**src/rtl/seq_det_sched.sv**
```systemverilog
// rtl/seq_det_sched.sv - word-to-serial sequencer with overlapping Mealy pattern detector
module seq_det_sched #(
  parameter int W    = 8,
  parameter int PLEN = 4,
  parameter int CW   = 8
) (
  input  logic            CLK,
  input  logic            RST_N,
  input  logic            CFG_WE,
  input  logic [PLEN-1:0] CFG_PAT,
  input  logic [CW-1:0]   CFG_THR,
  input  logic            IN_VALID,
  input  logic [W-1:0]    IN_DATA,
  output logic            IN_READY,
  output logic            BIT_OUT,
  output logic            BIT_VALID,
  output logic            MATCH,
  output logic [CW-1:0]   MATCH_CNT,
  output logic            IRQ,
  input  logic            CLR_IRQ,
  output logic            BUSY
);

  localparam int CNTW = $clog2(W);
  localparam int HLW  = $clog2(PLEN);
  localparam logic [CNTW-1:0] CNT_LAST = CNTW'(W - 1);
  localparam logic [HLW-1:0]  HLEN_MAX = HLW'(PLEN - 1);
  localparam logic [CW-1:0]   CNT_SAT  = '1;

  typedef enum logic {S_IDLE, S_SHIFT} state_t;

  state_t          state_q, state_d;
  logic [W-1:0]    sr_q, sr_d;
  logic [CNTW-1:0] cnt_q, cnt_d;
  logic [PLEN-1:0] pat_q;
  logic [CW-1:0]   thr_q;
  logic [PLEN-2:0] hist_q;
  logic [HLW-1:0]  hlen_q;
  logic [CW-1:0]   mcnt_q;
  logic            irq_q;

  logic            accept;
  logic            cfg_ok;
  logic [PLEN-1:0] hist_cat;
  logic [CW-1:0]   mcnt_inc;
  logic            cnt_hit;

  always_ff @(posedge CLK or negedge RST_N) begin
    if (!RST_N) state_q <= S_IDLE;
    else        state_q <= state_d;
  end

  always_comb begin
    state_d = state_q;
    sr_d    = sr_q;
    cnt_d   = cnt_q;
    case (state_q)
      S_IDLE: begin
        if (accept) begin
          state_d = S_SHIFT;
          sr_d    = IN_DATA;
          cnt_d   = CNT_LAST;
        end
      end
      S_SHIFT: begin
        sr_d = {sr_q[W-2:0], 1'b0};
        if (cnt_q != '0) begin
          cnt_d = cnt_q - CNTW'(1);
        end else if (accept) begin
          sr_d  = IN_DATA;
          cnt_d = CNT_LAST;
        end else begin
          state_d = S_IDLE;
        end
      end
      default: state_d = S_IDLE;
    endcase
  end

  always_comb begin
    IN_READY  = 1'b1;
    BIT_VALID = 1'b0;
    BIT_OUT   = 1'b0;
    BUSY      = 1'b0;
    if (state_q == S_SHIFT) begin
      IN_READY  = (cnt_q == '0);
      BIT_VALID = 1'b1;
      BIT_OUT   = sr_q[W-1];
      BUSY      = 1'b1;
    end
  end

  assign accept    = IN_VALID & IN_READY;
  assign cfg_ok    = CFG_WE & (state_q == S_IDLE);
  assign hist_cat  = {hist_q, BIT_OUT};
  assign MATCH     = BIT_VALID & (hlen_q == HLEN_MAX) & (hist_cat == pat_q);
  assign mcnt_inc  = mcnt_q + CW'(1);
  // A saturated counter neither advances nor can re-trigger the interrupt.
  assign cnt_hit   = MATCH & (mcnt_q != CNT_SAT);
  assign MATCH_CNT = mcnt_q;
  assign IRQ       = irq_q;

  always_ff @(posedge CLK or negedge RST_N) begin
    if (!RST_N) begin
      sr_q   <= '0;
      cnt_q  <= '0;
      pat_q  <= '0;
      thr_q  <= '0;
      hist_q <= '0;
      hlen_q <= '0;
      mcnt_q <= '0;
      irq_q  <= 1'b0;
    end else begin
      sr_q  <= sr_d;
      cnt_q <= cnt_d;
      if (cfg_ok) begin
        pat_q  <= CFG_PAT;
        thr_q  <= CFG_THR;
        hist_q <= '0;
        hlen_q <= '0;
        mcnt_q <= '0;
        irq_q  <= 1'b0;
      end else begin
        if (BIT_VALID) begin
          hist_q <= hist_cat[PLEN-2:0];
          if (hlen_q != HLEN_MAX) hlen_q <= hlen_q + HLW'(1);
        end
        if (cnt_hit) mcnt_q <= mcnt_inc;
        if (cnt_hit && (thr_q != '0) && (mcnt_inc == thr_q)) irq_q <= 1'b1;
        else if (CLR_IRQ)                                    irq_q <= 1'b0;
      end
    end
  end

endmodule

```
**config.mk**
```make
export PLATFORM = asap7
export DESIGN_NAME = seq_det_sched
export DESIGN_NICKNAME = d
export VERILOG_FILES = /design/src/rtl/seq_det_sched.sv
export SDC_FILE = /design/constraint.sdc
export NUM_CORES = 1
export LEC_CHECK = 0
export BUFFER_PORTS_ARGS = -buffer_cell BUFx2_ASAP7_75t_R
export CORE_ASPECT_RATIO = 1.4
export CORE_MARGIN = 1.2
export CORE_UTILIZATION = 45
export CORNER = BC
export DETAILED_ROUTE_END_ITERATION = 8
export PLACE_DENSITY = 0.67
export REMOVE_ABC_BUFFERS = 1
export SETUP_SLACK_MARGIN = 5.0
export SLEW_MARGIN = 5
export SYNTH_ARGS = -nofsm -noshare
export SYNTH_HDL_FRONTEND = slang
export SYNTH_SLANG_ARGS = --single-unit
```
**constraint.sdc**
```tcl
# times in ps, capacitances in fF
create_clock -name CLK -period 240 [get_ports CLK]
set_input_delay 12 -clock CLK [delete_from_list [all_inputs] [get_ports CLK]]
set_output_delay 12 -clock CLK [all_outputs]
set_load 1 [all_outputs]
```
**asap7_excerpts/config.mk**
```make
# Excerpt of asap7/config.mk
# A value set with ?= is a default, which the design's own settings replace.
export DONT_USE_CELLS          = *x1p*_ASAP7* *xp*_ASAP7*
export DONT_USE_CELLS          += SDF* ICG*
export PLACE_DENSITY ?= 0.60
export MIN_ROUTING_LAYER       ?= M2
export MIN_CLK_ROUTING_LAYER   ?= M4
export MAX_ROUTING_LAYER       ?= M7
```
**asap7_excerpts/tech.lef**
```lef
# Excerpt of asap7/lef/asap7_tech_1x_201209.lef
LAYER M2
  TYPE ROUTING ;
  DIRECTION HORIZONTAL ;
  WIDTH 0.018 ;
  PITCH 0.045 0.036 ;
END M2
LAYER M3
  TYPE ROUTING ;
  DIRECTION VERTICAL ;
  PITCH 0.036 ;
  WIDTH 0.018 ;
END M3
LAYER M4
  TYPE ROUTING ;
  DIRECTION HORIZONTAL ;
  PITCH 0.048 ;
  WIDTH 0.024 ;
END M4
LAYER M5
  TYPE ROUTING ;
  DIRECTION VERTICAL ;
  PITCH 0.048 ;
  WIDTH 0.024 ;
END M5
LAYER M6
  TYPE ROUTING ;
  DIRECTION HORIZONTAL ;
  PITCH 0.064 ;
  WIDTH 0.032 ;
END M6
LAYER M7
  TYPE ROUTING ;
  DIRECTION VERTICAL ;
  PITCH 0.064 ;
  WIDTH 0.032 ;
  TYPE ROUTING ;
  DIRECTION VERTICAL ;
END M7
# Excerpt of asap7/lef/asap7sc7p5t_28_R_1x_220121a.lef
SITE asap7sc7p5t
  CLASS CORE ;
  SIZE 0.054 BY 0.270 ;
END asap7sc7p5t
```
**asap7_excerpts/setRC.tcl**
```tcl
# Excerpt of asap7/setRC.tcl
# kohm/um and fF/um, for estimates until the routed wires are extracted.
set_layer_rc -layer M2 -resistance 4.62311E-02 -capacitance 1.84542E-01
set_layer_rc -layer M3 -resistance 3.63251E-02 -capacitance 1.53955E-01
set_layer_rc -layer M4 -resistance 2.03083E-02 -capacitance 1.89434E-01
set_layer_rc -layer M5 -resistance 1.93005E-02 -capacitance 1.71593E-01
set_layer_rc -layer M6 -resistance 1.18619E-02 -capacitance 1.76146E-01
set_layer_rc -layer M7 -resistance 1.25311E-02 -capacitance 1.47030E-01
set_wire_rc -signal -resistance 3.23151E-02 -capacitance 1.73323E-01
set_wire_rc -clock -resistance 5.13971E-02 -capacitance 1.44549E-01
```
**asap7_excerpts/cells.lib**
```liberty
/* Parts of the Liberty data used for synthesis and timing (excerpt, values as in the source).
   Cells: for some kinds of gate, the type with the most total area after synthesis (run 1). It also
   covers part of the worst setup path after layout (run 1). Some of that path's arcs have their
   delay table, with only the index points near the path's slews and loads. All files have the units
   and conditions of the first. Everything else is left out. */
/* asap7/lib/NLDM/asap7sc7p5t_AO_RVT_FF_nldm_211120.lib.gz */
library (asap7sc7p5t_AO_RVT_FF_nldm_211120) {
  delay_model : table_lookup;
  capacitive_load_unit (1,ff);
  leakage_power_unit : "1pW";
  time_unit : "1ps";
  voltage_unit : "1V";
  input_threshold_pct_fall : 50;
  input_threshold_pct_rise : 50;
  nom_temperature : 0;
  nom_voltage : 0.77;
  output_threshold_pct_fall : 50;
  output_threshold_pct_rise : 50;
  slew_lower_threshold_pct_fall : 10;
  slew_lower_threshold_pct_rise : 10;
  slew_upper_threshold_pct_fall : 90;
  slew_upper_threshold_pct_rise : 90;
  operating_conditions (PVT_0P77V_0C) {
    process : 1;
    temperature : 0;
    voltage : 0.77;
  }
  cell (AO222x2_ASAP7_75t_R) {
    area : 0.17496;
    leakage_power () {
      value : 140.366;
    }
    pin (Y) {
      direction : output;
      function : "(A1 * A2) + (B1 * B2) + (C1 * C2)";
      max_capacitance : 92.16;
    }
    pin (A1) {
      direction : input;
      capacitance : 0.612009;
    }
    pin (A2) {
      direction : input;
      capacitance : 0.577875;
    }
    pin (B1) {
      direction : input;
      capacitance : 0.608173;
    }
    pin (B2) {
      direction : input;
      capacitance : 0.561761;
    }
    pin (C1) {
      direction : input;
      capacitance : 0.652363;
    }
    pin (C2) {
      direction : input;
      capacitance : 0.609353;
    }
  }
}
/* asap7/lib/NLDM/asap7sc7p5t_INVBUF_RVT_FF_nldm_220122.lib.gz */
library (asap7sc7p5t_INVBUF_RVT_FF_nldm_211120) {
  lu_table_template (delay_template_7x7_x1) {
    variable_1 : input_net_transition;
    variable_2 : total_output_net_capacitance;
  }
  cell (BUFx2_ASAP7_75t_R) {
    area : 0.0729;
    pin (Y) {
      direction : output;
      function : "A";
      max_capacitance : 92.16;
      timing () {
        related_pin : "A";
        timing_sense : positive_unate;
        timing_type : combinational;
        cell_rise (delay_template_7x7_x1) {
          index_1 ("5, 10");
          index_2 ("1.44, 2.88");
          values ( \
            "12.833, 15.1458", \
            "14.375, 16.6819" \
          );
        }
      }
    }
    pin (A) {
      direction : input;
      capacitance : 0.577042;
    }
  }
}
/* asap7/lib/NLDM/asap7sc7p5t_OA_RVT_FF_nldm_211120.lib.gz */
library (asap7sc7p5t_OA_RVT_FF_nldm_211120) {
  cell (OA21x2_ASAP7_75t_R) {
    area : 0.10206;
    leakage_power () {
      value : 118.393;
    }
    pin (Y) {
      direction : output;
      function : "(A1 * B) + (A2 * B)";
      max_capacitance : 92.16;
    }
    pin (A1) {
      direction : input;
      capacitance : 0.618357;
    }
    pin (A2) {
      direction : input;
      capacitance : 0.64849;
    }
    pin (B) {
      direction : input;
      capacitance : 0.636321;
    }
  }
}
/* asap7/lib/NLDM/asap7sc7p5t_SIMPLE_RVT_FF_nldm_211120.lib.gz */
library (asap7sc7p5t_SIMPLE_RVT_FF_nldm_250407) {
  lu_table_template (delay_template_7x7) {
    variable_1 : input_net_transition;
    variable_2 : total_output_net_capacitance;
  }
  cell (AND2x2_ASAP7_75t_R) {
    area : 0.08748;
    pin (Y) {
      direction : output;
      function : "(A * B)";
      max_capacitance : 92.16;
      timing () {
        related_pin : "A";
        timing_sense : positive_unate;
        timing_type : combinational;
        cell_rise (delay_template_7x7) {
          index_1 ("20, 40, 80");
          index_2 ("1.44, 2.88");
          values ( \
            "17.3846, 19.9057", \
            "19.8962, 22.4671", \
            "23.2849, 25.939" \
          );
        }
      }
    }
    pin (A) {
      direction : input;
      capacitance : 0.565527;
    }
    pin (B) {
      direction : input;
      capacitance : 0.577011;
    }
  }
  cell (AND4x1_ASAP7_75t_R) {
    area : 0.10206;
    pin (Y) {
      direction : output;
      function : "(A * B * C * D)";
      max_capacitance : 46.08;
      timing () {
        related_pin : "B";
        timing_sense : positive_unate;
        timing_type : combinational;
        cell_rise (delay_template_7x7) {
          index_1 ("10, 20");
          index_2 ("5.76, 11.52");
          values ( \
            "37.358, 52.9047", \
            "39.3194, 54.8652" \
          );
        }
      }
    }
    pin (A) {
      direction : input;
      capacitance : 0.65759;
    }
    pin (B) {
      direction : input;
      capacitance : 0.613859;
    }
    pin (C) {
      direction : input;
      capacitance : 0.612111;
    }
    pin (D) {
      direction : input;
      capacitance : 0.630056;
    }
  }
  cell (NAND2x1_ASAP7_75t_R) {
    area : 0.08748;
    cell_leakage_power : 73.0228;
    leakage_power () {
      value : 73.0228;
    }
    pin (Y) {
      direction : output;
      function : "(!A) + (!B)";
      max_capacitance : 46.08;
    }
    pin (A) {
      direction : input;
      capacitance : 1.07898;
    }
    pin (B) {
      direction : input;
      capacitance : 1.08055;
    }
  }
  cell (NOR3x1_ASAP7_75t_R) {
    area : 0.16038;
    pin (Y) {
      direction : output;
      function : "(!A * !B * !C)";
      max_capacitance : 46.08;
      timing () {
        related_pin : "B";
        timing_sense : negative_unate;
        timing_type : combinational;
        cell_rise (delay_template_7x7) {
          index_1 ("40, 80");
          index_2 ("0.72, 1.44");
          values ( \
            "13.156, 16.0531", \
            "15.505, 19.3334" \
          );
        }
      }
    }
    pin (A) {
      direction : input;
      capacitance : 1.43523;
    }
    pin (B) {
      direction : input;
      capacitance : 1.39649;
    }
    pin (C) {
      direction : input;
      capacitance : 1.3572;
    }
  }
  cell (XNOR2x2_ASAP7_75t_R) {
    area : 0.16038;
    cell_leakage_power : 154.365;
    leakage_power () {
      value : 154.365;
    }
    pin (Y) {
      direction : output;
      function : "(A * B) + (!A * !B)";
      max_capacitance : 92.16;
    }
    pin (A) {
      direction : input;
      capacitance : 1.08224;
    }
    pin (B) {
      direction : input;
      capacitance : 1.01434;
    }
  }
}
/* asap7/lib/NLDM/asap7sc7p5t_SEQ_RVT_FF_nldm_220123.lib */
library (asap7sc7p5t_SEQ_RVT_FF_nldm_220123) {
  lu_table_template (delay_template_7x7) {
    variable_1 : input_net_transition;
    variable_2 : total_output_net_capacitance;
  }
  cell (DFFASRHQNx1_ASAP7_75t_R) {
    area : 0.37908;
    leakage_power () {
      value : 190.671;
    }
    pin (QN) {
      direction : output;
      function : "IQN";
      max_capacitance : 46.08;
      timing () {
        related_pin : "CLK";
        timing_sense : non_unate;
        timing_type : rising_edge;
        cell_fall (delay_template_7x7) {
          index_1 ("20, 40, 80");
          index_2 ("5.76, 11.52");
          values ( \
            "60.73, 76.2625", \
            "64.8754, 80.4174", \
            "70.3828, 85.9414" \
          );
        }
      }
    }
    pin (CLK) {
      direction : input;
      capacitance : 0.503152;
    }
    pin (D) {
      direction : input;
      capacitance : 0.623429;
    }
    pin (RESETN) {
      direction : input;
      capacitance : 0.802909;
    }
    pin (SETN) {
      direction : input;
      capacitance : 1.16446;
    }
    ff (IQN,IQNN) {
      clear : "!SETN";
      clocked_on : "CLK";
      next_state : "!D";
      preset : "!RESETN";
    }
  }
}
```
-- Word level (Yosys, flattened, before mapping)
Index checks and enable logic that the tools add are counted.
- add/sub/neg operators: 3
- equal/unequal tests: 6
- muxes and demuxes: 23
- bitwise logic cells: 6
- reductions and logical operators: 10
- operators by type and width (cell ; count):
    $mux W8 ; 5
    $pmux W8 S2 ; 1
    $mux W3 ; 4
    $add A8 B1 Y8 const B ; 1
    $eq A8 B8 Y1 ; 1
    $mux W1 ; 8
    $ne A8 B8 Y1 const B ; 1
    $reduce_bool A8 Y1 ; 1
    $mux W2 ; 3
    $pmux W3 S2 ; 1
    $reduce_bool A2 Y1 ; 3
    $reduce_bool A3 Y1 ; 2
    $and A1 B1 Y1 ; 5
    $eq A4 B4 Y1 ; 1
    $ne A2 B2 Y1 const B ; 2
    $logic_not A3 Y1 ; 1
    $sub A3 B1 Y3 const B ; 1
    $add A2 B1 Y2 const B ; 1
    $eq A2 B2 Y1 const B ; 1
    $logic_and A1 B1 Y1 ; 2
    $pmux W1 S2 ; 1
    $reduce_and A2 Y1 ; 1
    $not A1 Y1 ; 1
- register bits after elaboration: 38
- logic and storage cells: 57

-- Depth between registers and ports, before layout
Gate-level depths: netlist (run 1).
- word-level depth: 8
- gate-level depth with buffers: 6
- gate-level depth less buffers: 4

-- Worst setup path before layout (run 1)
OpenSTA, ideal clock, no wires.
- path kind: reg-to-reg
- from: register mcnt_q[0] (netlist: MATCH_CNT[0])
- to: register irq_q (netlist: IRQ)
- setup time: 14.7 ps
- data arrival time: 168.7 ps
- path slack: 56.6 ps
- stages on the path, launching flop included: 7
- buffers on the path: 2
- clock period less this slack: 183.4 ps
- cells stage by stage: DFFASRHQNx1 BUFx6f OR5x1 BUFx6f XNOR2x2 AND4x1 AO31x2
- cells in the longest elaborated chain, start to end: 6
- elaborated cells on any way between the ends: 9
- classes of those cells: add/sub (1); eq/ne (2); mux (2); bitwise (1); reduce/logical (3)
- ends and longest elaborated chain (item ; RTL line ; source):
    from (decl) ; 39 ; logic [CW-1:0] mcnt_q;
    from (signal assigned) ; 128 ; if (cnt_hit) mcnt_q <= mcnt_inc;
    branches (longest 3 deep; another with $add A8 B1 Y8) ; -- ;
    $logic_and A1 B1 Y1 * ; 129 ; if (cnt_hit && (thr_q != '0) && (mcnt_inc == thr_q)) irq_q <= 1'b1;
    $mux W1 ; 129 ;
    $mux W1 ; 116 ; if (cfg_ok) begin
    to (signal assigned) ; 122 ; irq_q <= 1'b0;
    to (signal assigned) ; 129 ;
    to (signal assigned) ; 130 ; else if (CLR_IRQ) irq_q <= 1'b0;
    to (decl) ; 40 ; logic irq_q;
Mark *: on every way between the ends.
A chain may end at the register's enable or synchronous reset.

-- Worst setup path after layout (run 1)
- from: register state_q
- to: output port MATCH
- cells in the longest elaborated chain, start to end: 3
- elaborated cells on any way between the ends: 5
- classes of those cells: eq/ne (1); mux (2); bitwise (2)
- ends and longest elaborated chain (item ; RTL line ; source):
    from (decl) ; 32 ; state_t state_q, state_d;
    from (signal assigned) ; 50 ; else state_q <= state_d;
    $mux W1 ; 85 ; if (state_q == S_SHIFT) begin
    $eq A4 B4 Y1 or $and A1 B1 Y1 (tied branches) ; 96 ; assign MATCH = BIT_VALID & (hlen_q == HLEN_MAX) & (hist_cat == pat_q);
    $and A1 B1 Y1 * ; 96 ;
    to (decl) ; 17 ; output logic MATCH,
Every way passes the cells marked *; elsewhere a longest branch is shown, timed or not.

-- Cells and area after synthesis (run 1), for the excerpt's cell types
- cells by type (cell ; count ; area (um2)):
    DFFASRHQNx1 ; 38 ; 14.405
    XNOR2x2 ; 17 ; 2.726
    OA21x2 ; 17 ; 1.735
    AO222x2 ; 7 ; 1.225
    NAND2x1 ; 14 ; 1.225
    NOR3x1 ; 5 ; 0.802
    AND2x2 ; 9 ; 0.787
    AND4x1 ; 5 ; 0.510
    BUFx2 ; 4 ; 0.292
    other types (24) ; 85 ; 7.829
    total ; 201 ; 31.537

-- Cell delays on the worst setup path of the routed design (run 1)
With extracted wires. A load is pins plus wire; the timer also models wire resistance, so a delay can differ from the table's value at that load.
- path kind: reg-to-output
- launch clock arrival: 37.6 ps
- arc by arc (cell ; timing arc ; edges ; wire delay to the input (ps) ; input transition (ps) ; output load (fF) ; arc delay (ps)):
    DFFASRHQNx1 ; CLK -> QN ; rise -> fall ; 0.0 ; 23.0 ; 10.39 ; 73.5
    NOR3x1 ; B -> Y ; fall -> rise ; 0.5 ; 66.0 ; 0.65 ; 14.3
    AND4x1 ; B -> Y ; rise -> rise ; 0.0 ; 17.8 ; 7.69 ; 43.4
    AND2x2 ; A -> Y ; rise -> rise ; 0.4 ; 53.0 ; 1.05 ; 20.3
    BUFx2 ; A -> Y ; rise -> rise ; 0.2 ; 8.1 ; 1.32 ; 13.6
- data arrival time: 203.9 ps
- required time: 228.0 ps
- path slack: 24.1 ps

==> impl_metrics.ini, run 1 <==
[outcome]
status = finished with violations
violations = hold timing

[clocking]
htreeDepth = 2
clkSlewWorstSetupHoldPaths_ps = 24
cts_resized = 0
post_cts.repair.setup_buffers = 0
cts-hold-fix-buffers = 39
clock_latency_ps = 38
clockRootBuffer = BUFx2
cts_inserted_buffers = 5
cts.sinks = 38
cts_buffer_depth = 2
tritoncts = done

[timing]
hold-worst-slack_ps = -3.60
rsz0062_at_grt = no
fin_worst_skew_ps = 2.95
slew-limit-headroom_pct = 55.5
slew_violations = 0
period_needed_ps = 216
setup_slack_ps = 24.1
hold_viol = 3
worstMarginPinSlew_ps = 142
timing.final.crit_share_pct = 89.9
setup-violations-final = 0
max_freq_mhz = 4630
fin_tns_setup_ps = 0

[drt]
first_pass_iters = 3
drt_iter0_markers = 42
dr_wl_m3_um = 339
vias = 2226
wl_m2_um = 203
wl_um = 614
vias_per_cell = 5.66
dr_wl_m4_um = 44
drcViolationCount = 0
antenna_left = 0
wl_per_cell_um = 1.56

[grt]
use_m3_pct = 15.5
grt_use_m2_pct = 13.0
top_usage_layer = M3
grt_first_pass_wirelength_um = 1030
grt_overflow_total = 0
grt_pass1_vias = 2210
grt_use_m4_pct = 2.16
grt_max_degree = 39
grt_usage_pct = 6.87

[pwr]
p_leak_uw = 0.0207
power.switching_uw = 383
pwr-share-seq_pct = 40.2
switching_share_pct = 36.4
p_int_uw = 670
ir_drop_mv = 4.82
p_comb_share_pct = 49.2
power_density_nw_per_um2 = 25600
p_clk_share_pct = 10.6

[place]
gp_congestion = 0.530
dp_hpwl_um = 462
port_buffers = 38
dp_slack_ps = 42.6

[yosys]
yosysTopAreaCell = DFFASRHQNx1
ys_warn_count = 1
synth_top_area_share_pct = 45.7
netlist_area_um2 = 31.5
synth_common_cells = DFFASRHQNx1 (38), INVx1 (21), OA21x2 (17), XNOR2x2 (17), NAND2x1 (14)
synth_cells = 201
synth_area_leaders = DFFASRHQNx1 (46%), XNOR2x2 (8.6%), OA21x2 (5.5%)
synth-seq-cells = 38
synth-async-reset-ratio_pct = 100
post-synth-top-count-cell = DFFASRHQNx1
ys_seq_area_share_pct = 45.7
yosysUniqueCellTypes = 33
synthFlopType = DFFASRHQNx1
synth_area_per_cell_um2 = 0.157

[cells_and_area]
nets = 346
antenna_cells = 0
area_growth_pct = 30.4
n_fill_cell = 394
drive_above_1_share_pct = 50.5

[critical_path]
critPathLaunch = state_q
reg2reg_to = IRQ
cp-start-kind = flop
path_cells = NOR3x1 -> AND4x1 -> AND2x2 -> BUFx2
end_kind = primary output
worstSetupPathType = flop to primary output
crit_slowest_cell = DFFASRHQNx1
critPathBufInv = 1
critPathMaxFanout = 11
r2r_cells = 4
crit-reg2reg-launch = MATCH_CNT[3]
r2r_slack_ps = 40
critPathMaxStageDelay_ps = 73
path_delay_family = simple AND/OR/NAND/NOR gates
crit_required_ps = 228
cp.arrival_ps = 204

[die]
fp.coreArea_um2 = 68.2
ios = 39
floorplan.die.width_um = 9.48
start_util_pct = 46.2
rows = 36
die_h_um = 12.3
die_area_um2 = 117

[flow_run]
cap_violations = 0

[worst_hold_path]
hp-class = input port to asynchronous set/reset pin
-- cell families (layout without fill, tap and decap cells) --
logic type	count (synthesis)	count (layout)	share of synthesized area (%)
compound gates	56	56	21.4
xor+xnor	18	18	9.15
buf+inv	33	116	6.52
flops	38	38	45.7
other cells	1	38	0.139
simple gates	55	55	17.2
-- power by group through the flow --
stage	logic (µW)	registers, µW	clock network, µW
6_report	518	423	112
4_1_cts	518	424	114
2_1_floorplan	414	430	0
3_3_place_gp	497	430	0
3_5_place_dp	502	431	0
5_1_grt	543	430	119
-- layout make-up --
cell class                 instances  area, µm²  area share, %
inverter                          22      0.977           2.38
multi-input combinational        129       15.0           36.6
tie                               38       1.66           4.04
sequential                        38       14.4           35.0
tap                               72       2.10           5.11
timing repair buffer              87       6.43           15.6
clock buffer                       7      0.510           1.24
-- registers in the layout (all words and copies together), names as in the netlist --
signal,flops
MATCH_CNT,8
state_q,1
cnt_q,3
sr_q,8
pat_q,4
IRQ,1
hist_q,3
hlen_q,2
thr_q,8
-- layout by cell type (no fill, tap or decap), types with 2 or more instances in the layout --
cell          n
TIEHIx1      38
AO31x2        2
OR4x1         4
NOR3x1        5
NAND2x1      14
AND2x2        9
BUFx3         6
OA211x2       8
NOR2x1        8
OR2x2         2
OA21x2       17
BUFx2        88
OR3x1         3
AO222x2       7
XNOR2x2      17
AND3x1        2
AOI21x1       3
AND4x1        5
AO21x1        9
DFFASRHQNx1  38
OAI21x1       5
INVx1        21
-- how the worst max path moves through the flow --
stage,to,slack [ps],cells after the start
floorplan,pat_q[0],26,2
global placement,IRQ,43,4
detailed placement,IRQ,43,4
CTS,MATCH,22,4
global route,MATCH,16,4
finish,MATCH,24,4
-- per-layer routing --
metal  vias up  share of wire, %
M3          97                55
M4          27               7.2
M1         893                 -
M6           0                 0
M7           -                 0
M2        1209                33
M5           0               4.4
-- metrics by stage --
| step | hold slack, ps | area [µm²] | utilization [%] | total power, µW | std cells |
|---|---|---|---|---|---|
| after global routing | 0.00264 | 41.1 | 60.3 | 1090 | 393 |
| final | -3.60 | 41.1 | 60.3 | 1050 | 393 |
| after floorplan | -4.90 | 32.1 | - | 844 | 227 |
| after CTS | 0.679 | 40.8 | 59.8 | 1060 | 389 |
| after detailed placement | 25.8 | 37.5 | 54.9 | 934 | 343 |
| after global placement | 25.5 | 37.5 | 54.9 | 928 | 343 |
-- worst reg2reg max path, delay by kind of cell (launching register included) --
family	cells	stage delay [ps]
compound gates	1	16
xor+xnor	1	29
flops	1	59
simple gates	2	85
Note: power is estimated with default switching activity, not from simulation.
==> run 2, diff against run 1 <==
--- a/config.mk
+++ b/config.mk
@@ -8,10 +8,10 @@
 export BUFFER_PORTS_ARGS = -buffer_cell BUFx2_ASAP7_75t_R
 export CORE_ASPECT_RATIO = 1.4
 export CORE_MARGIN = 1.2
-export CORE_UTILIZATION = 45
+export CORE_UTILIZATION = 33
 export CORNER = BC
+export CTS_BUF_LIST = BUFx8_ASAP7_75t_R
 export DETAILED_ROUTE_END_ITERATION = 8
-export PLACE_DENSITY = 0.67
 export REMOVE_ABC_BUFFERS = 1
 export SETUP_SLACK_MARGIN = 5.0
 export SLEW_MARGIN = 5
==> run 2 against run 1 <==
The run now ends clean; register-to-register slack is essentially flat; worst hold slack gained 4.8 ps; count of clock-buffer cells in the layout shrank 2; first-iteration DRC count grew 36%; highest routed layer unchanged.
==> impl_metrics.ini, run 2 (synthesis gave the netlist of run 1 again) <==
[critical_path]
path_delay_family = simple AND/OR/NAND/NOR gates
cp.arrival_ps = 198
critPathBufInv = 1
path_cells = NOR3x1 -> AND4x1 -> AND2x2 -> BUFx2
critPathMaxFanout = 11
cp-start-kind = flop
critPathMaxStageDelay_ps = 65
worstSetupPathType = flop to primary output
crit_slowest_cell = DFFASRHQNx1
end_kind = primary output
crit_required_ps = 228

[place]
placed_area_um2 = 37.8
gp_congestion = 0.573
dp_hpwl_um = 458
port_buffers = 38

[timing]
max_freq_mhz = 4760
rsz0062_at_grt = no
hold_viol = 0
timing.final.crit_share_pct = 87.6
worstMarginPinSlew_ps = 126
hold-worst-slack_ps = 1.19
period_needed_ps = 210
slew-limit-headroom_pct = 60.5
slew_violations = 0
fin_worst_skew_ps = 2.09
fin_tns_setup_ps = 0
setup-violations-final = 0

[clocking]
cts_inserted_buffers = 5
post_cts.repair.setup_buffers = 0
clkSlewWorstSetupHoldPaths_ps = 12
htreeDepth = 2
cts_buffer_depth = 2
tritoncts = done
clockRootBuffer = BUFx8
clock_latency_ps = 36
cts.sinks = 38

[cells_and_area]
final_util_pct = 43.7
final_common_cell = BUFx2
nets = 329
postLayoutCellArea_um2 = 40.7
area_growth_pct = 29.1
drive_above_1_share_pct = 47.7
layout.cells.most_common_list = BUFx2 (64), DFFASRHQNx1 (38), TIEHIx1 (38)
n_fill_cell = 509
antenna_cells = 0

[worst_hold_path]
hp-class = input port to flop

[die]
die_area_um2 = 149
start_util_pct = 33.9
ios = 39
die_h_um = 14.0
fp.coreArea_um2 = 93.1
rows = 42
floorplan.die.width_um = 10.7

[drt]
vias_per_cell = 5.64
antenna_left = 0
vias = 2187
dr_wl_m4_um = 48
wl_per_cell_um = 1.59
drcViolationCount = 0
first_pass_iters = 4
wl_um = 615
dr_wl_m3_um = 325
drt_iter0_markers = 57
wl_m2_um = 213

[grt]
grt_usage_pct = 5.32
grt_overflow_total = 0
grt_max_degree = 39
grt_pass1_vias = 2175
grt_first_pass_wirelength_um = 1020

[pwr]
power_density_nw_per_um2 = 27500
p_leak_uw = 0.0205
ir_drop_mv = 5.88
p_total_uw = 1120

[flow_run]
cap_violations = 0

[outcome]
status = finished, final reports clean
-- run 2: power breakdown --
part / switching, µW / leakage, µW / internal [µW]
clock network: 80.9 / 0.000826 / 97.0
logic: 219 / 0.0153 / 298
registers: 90.9 / 0.00432 / 332
-- run 2: cell type report --
cell class,instances,area (µm²),share of cell area (%)
clock inverter,2,0.117,0.287
inverter,22,0.977,2.40
sequential,38,14.4,35.4
clock buffer,5,0.875,2.15
tie,38,1.66,4.08
multi-input combinational,129,15.0,36.9
tap,84,2.45,6.02
timing repair buffer,70,5.19,12.8
-- run 2: tightest hold or removal path, cell delays in order --
cell	delay (ps)
BUFx2	10
BUFx2	12
OA21x2	16
-- run 2: worst paths after layout --
| check | startpoint | endpoint | slack [ps] | cells after the start |
|---|---|---|---|---|
| hold / removal | CFG_THR[1] | thr_q[1] | 1 | 3 |
| min in group asynchronous | RST_N | sr_q[1] | 6 | 2 |
| max in group asynchronous | RST_N | MATCH_CNT[2] | 206 | 2 |
| hold reg to reg | hist_q[1] | hist_q[2] | 42 | 1 |
| setup reg to reg | MATCH_CNT[2] | IRQ | 41 | 4 |
| setup / recovery | state_q | MATCH | 30 | 4 |
-- run 2: layer usage --
layer	track usage [%]	up-vias	share of wire [%]
M1	-	859	-
M2	10.5	1204	35
M3	11.4	95	53
M4	1.95	29	7.8
M5	2.01	0	4.6
M6	0	0	0
M7	0	-	0
-- run 2: what timing repair did --
| action | in CTS | in global routing |
|---|---|---|
| hold buffers | 26 | 0 |
| gates resized for setup | 0 | 0 |
| endpoints found under the hold margin | 29 | 0 |
-- run 2: stage by stage --
stage / std cells / setup slack, ps
floorplan: 227 / 26.3
global placement: 355 / 44.7
detailed placement: 355 / 43.4
CTS: 388 / 27.1
global route: 388 / 21.8
finish: 388 / 29.8
==> run 3, diff against run 2 <==
--- a/config.mk
+++ b/config.mk
@@ -12,6 +12,7 @@
 export CORNER = BC
 export CTS_BUF_LIST = BUFx8_ASAP7_75t_R
 export DETAILED_ROUTE_END_ITERATION = 8
+export PLACE_DENSITY = 0.58
 export REMOVE_ABC_BUFFERS = 1
 export SETUP_SLACK_MARGIN = 5.0
 export SLEW_MARGIN = 5
==> run 3 against run 2 <==
Clock power up 11%; count of clock-buffer cells in the layout unchanged; flip-flop and latch count unchanged; sequential share of layout area down 0.36 points; combinational power is essentially flat; routed wire length is 1.3% lower; sequential power about the same; global-route usage fell by 0.056 points; core utilization is 0.45 points higher; via count grew 2.8%; worst hold slack got worse by 0.59 ps.
==> impl_metrics.ini, run 3 (synthesis gave the netlist of run 1 again) <==
[outcome]
status = finished, final reports clean

[timing]
hold-worst-slack_ps = 0.595
setup-violations-final = 0
fin_tns_setup_ps = 0
fin_worst_skew_ps = 2.40
slew-limit-headroom_pct = 61.2
period_needed_ps = 214
rsz0062_at_grt = no
setup_slack_ps = 26.3
slew_violations = 0
hold_viol = 0
timing.final.crit_share_pct = 89.1
max_freq_mhz = 4680
worstMarginPinSlew_ps = 124

[grt]
grt_overflow_total = 0
grt_usage_pct = 5.26
grt_use_m4_pct = 1.92
grt_first_pass_wirelength_um = 1000
grt_max_degree = 39
use_m3_pct = 10.9
grt_use_m2_pct = 10.5
grt_pass1_vias = 2201
top_usage_layer = M3

[die]
start_util_pct = 33.9
die_h_um = 14.0
floorplan.die.width_um = 10.7
ios = 39
die_area_um2 = 149
fp.coreArea_um2 = 93.1
rows = 42

[critical_path]
r2r_cells = 4
critPathMaxFanout = 11
end_kind = primary output
worstSetupPathType = flop to primary output
reg2reg_to = IRQ
crit-reg2reg-launch = MATCH_CNT[3]
cp.arrival_ps = 202
r2r_slack_ps = 47
cp-start-kind = flop
crit_required_ps = 228

[drt]
antenna_left = 0
drt_iter0_markers = 40
wl_per_cell_um = 1.54
wl_um = 607
vias_per_cell = 5.72
drcViolationCount = 0
vias = 2248
first_pass_iters = 3

[flow_run]
cap_violations = 0

[worst_hold_path]
worstHoldStart = CFG_PAT[1]
hp-class = input port to flop
hold_end = pat_q[1]
min_path_cells = 3

[cells_and_area]
nets = 333
final_common_cell = BUFx2
layout.cells.most_common_list = BUFx2 (68), DFFASRHQNx1 (38), TIEHIx1 (38)
antenna_cells = 0
area_growth_pct = 30.4
drive_above_1_share_pct = 48.5
postLayoutCellArea_um2 = 41.1

[clocking]
cts.sinks = 38
clkSlewWorstSetupHoldPaths_ps = 13
cts_inserted_buffers = 5
tritoncts = done
cts_buffer_depth = 2
htreeDepth = 2
clock_latency_ps = 37
clockRootBuffer = BUFx8

[place]
placed_area_um2 = 37.8
dp_hpwl_um = 448
dp_slack_ps = 49.7
gp_congestion = 0.583
port_buffers = 38

[pwr]
p_leak_uw = 0.0208
power_density_nw_per_um2 = 27600
ir_drop_mv = 5.72
[run 3: changes by cell type in the layout (fill, tap and decap cells not counted), sizes merged]
cell / change
INV: +1
BUF: +4
[run 3: worst max path at each step]
stage	to	start	cells past startpoint	slack, ps
3_3_place_gp	IRQ	MATCH_CNT[3]	4	51
6_report	MATCH	state_q	4	26
3_5_place_dp	IRQ	MATCH_CNT[3]	4	50
4_1_cts	MATCH	state_q	4	26
2_1_floorplan	pat_q[0]	state_q	2	26
5_1_grt	MATCH	state_q	4	19
[run 3: layout make-up]
cell class / count / area [µm²]
Clock buffer: 5 / 0.875
Multi-Input combinational cell: 129 / 15.0
Clock inverter: 3 / 0.248
Tap cell: 84 / 2.45
Tie cell: 38 / 1.66
Inverter: 22 / 0.977
Sequential cell: 38 / 14.4
Fill cell: 510 / 51.9
Timing Repair Buffer: 74 / 5.48
[run 3: stage by stage]
stage	cells	power (µW)	util, %
6_report	393	1130	44.2
5_1_grt	393	1180	44.2
4_1_cts	391	1140	44.0
3_5_place_dp	355	933	40.6
3_3_place_gp	355	931	40.6
2_1_floorplan	227	844	-
[run 3: critical path, cell delays in order (launching register included)]
cell         delay [ps]
DFFASRHQNx1          67
NOR3x1               15
AND4x1               45
AND2x2               20
BUFx2                13
[run 3: power by group]
part / switching [µW] / internal [µW]
Combinational: 216 / 298
Sequential: 90.8 / 332
Clock: 94.7 / 102
Total: 401 / 732
[run 3: metal layers]
metal | up-vias | wire length [µm]
M7 | - | 0
M6 | 0 | 0
M5 | 0 | 33
M4 | 30 | 43
M3 | 92 | 312
M2 | 1258 | 218
M1 | 868 | -
[run 3: what timing repair did]
action	CTS	global route
setup buffers	0	0
endpoints found under the hold margin	30	2
endpoints found under the setup margin	0	0
resized for setup	0	0
hold buffers	28	2
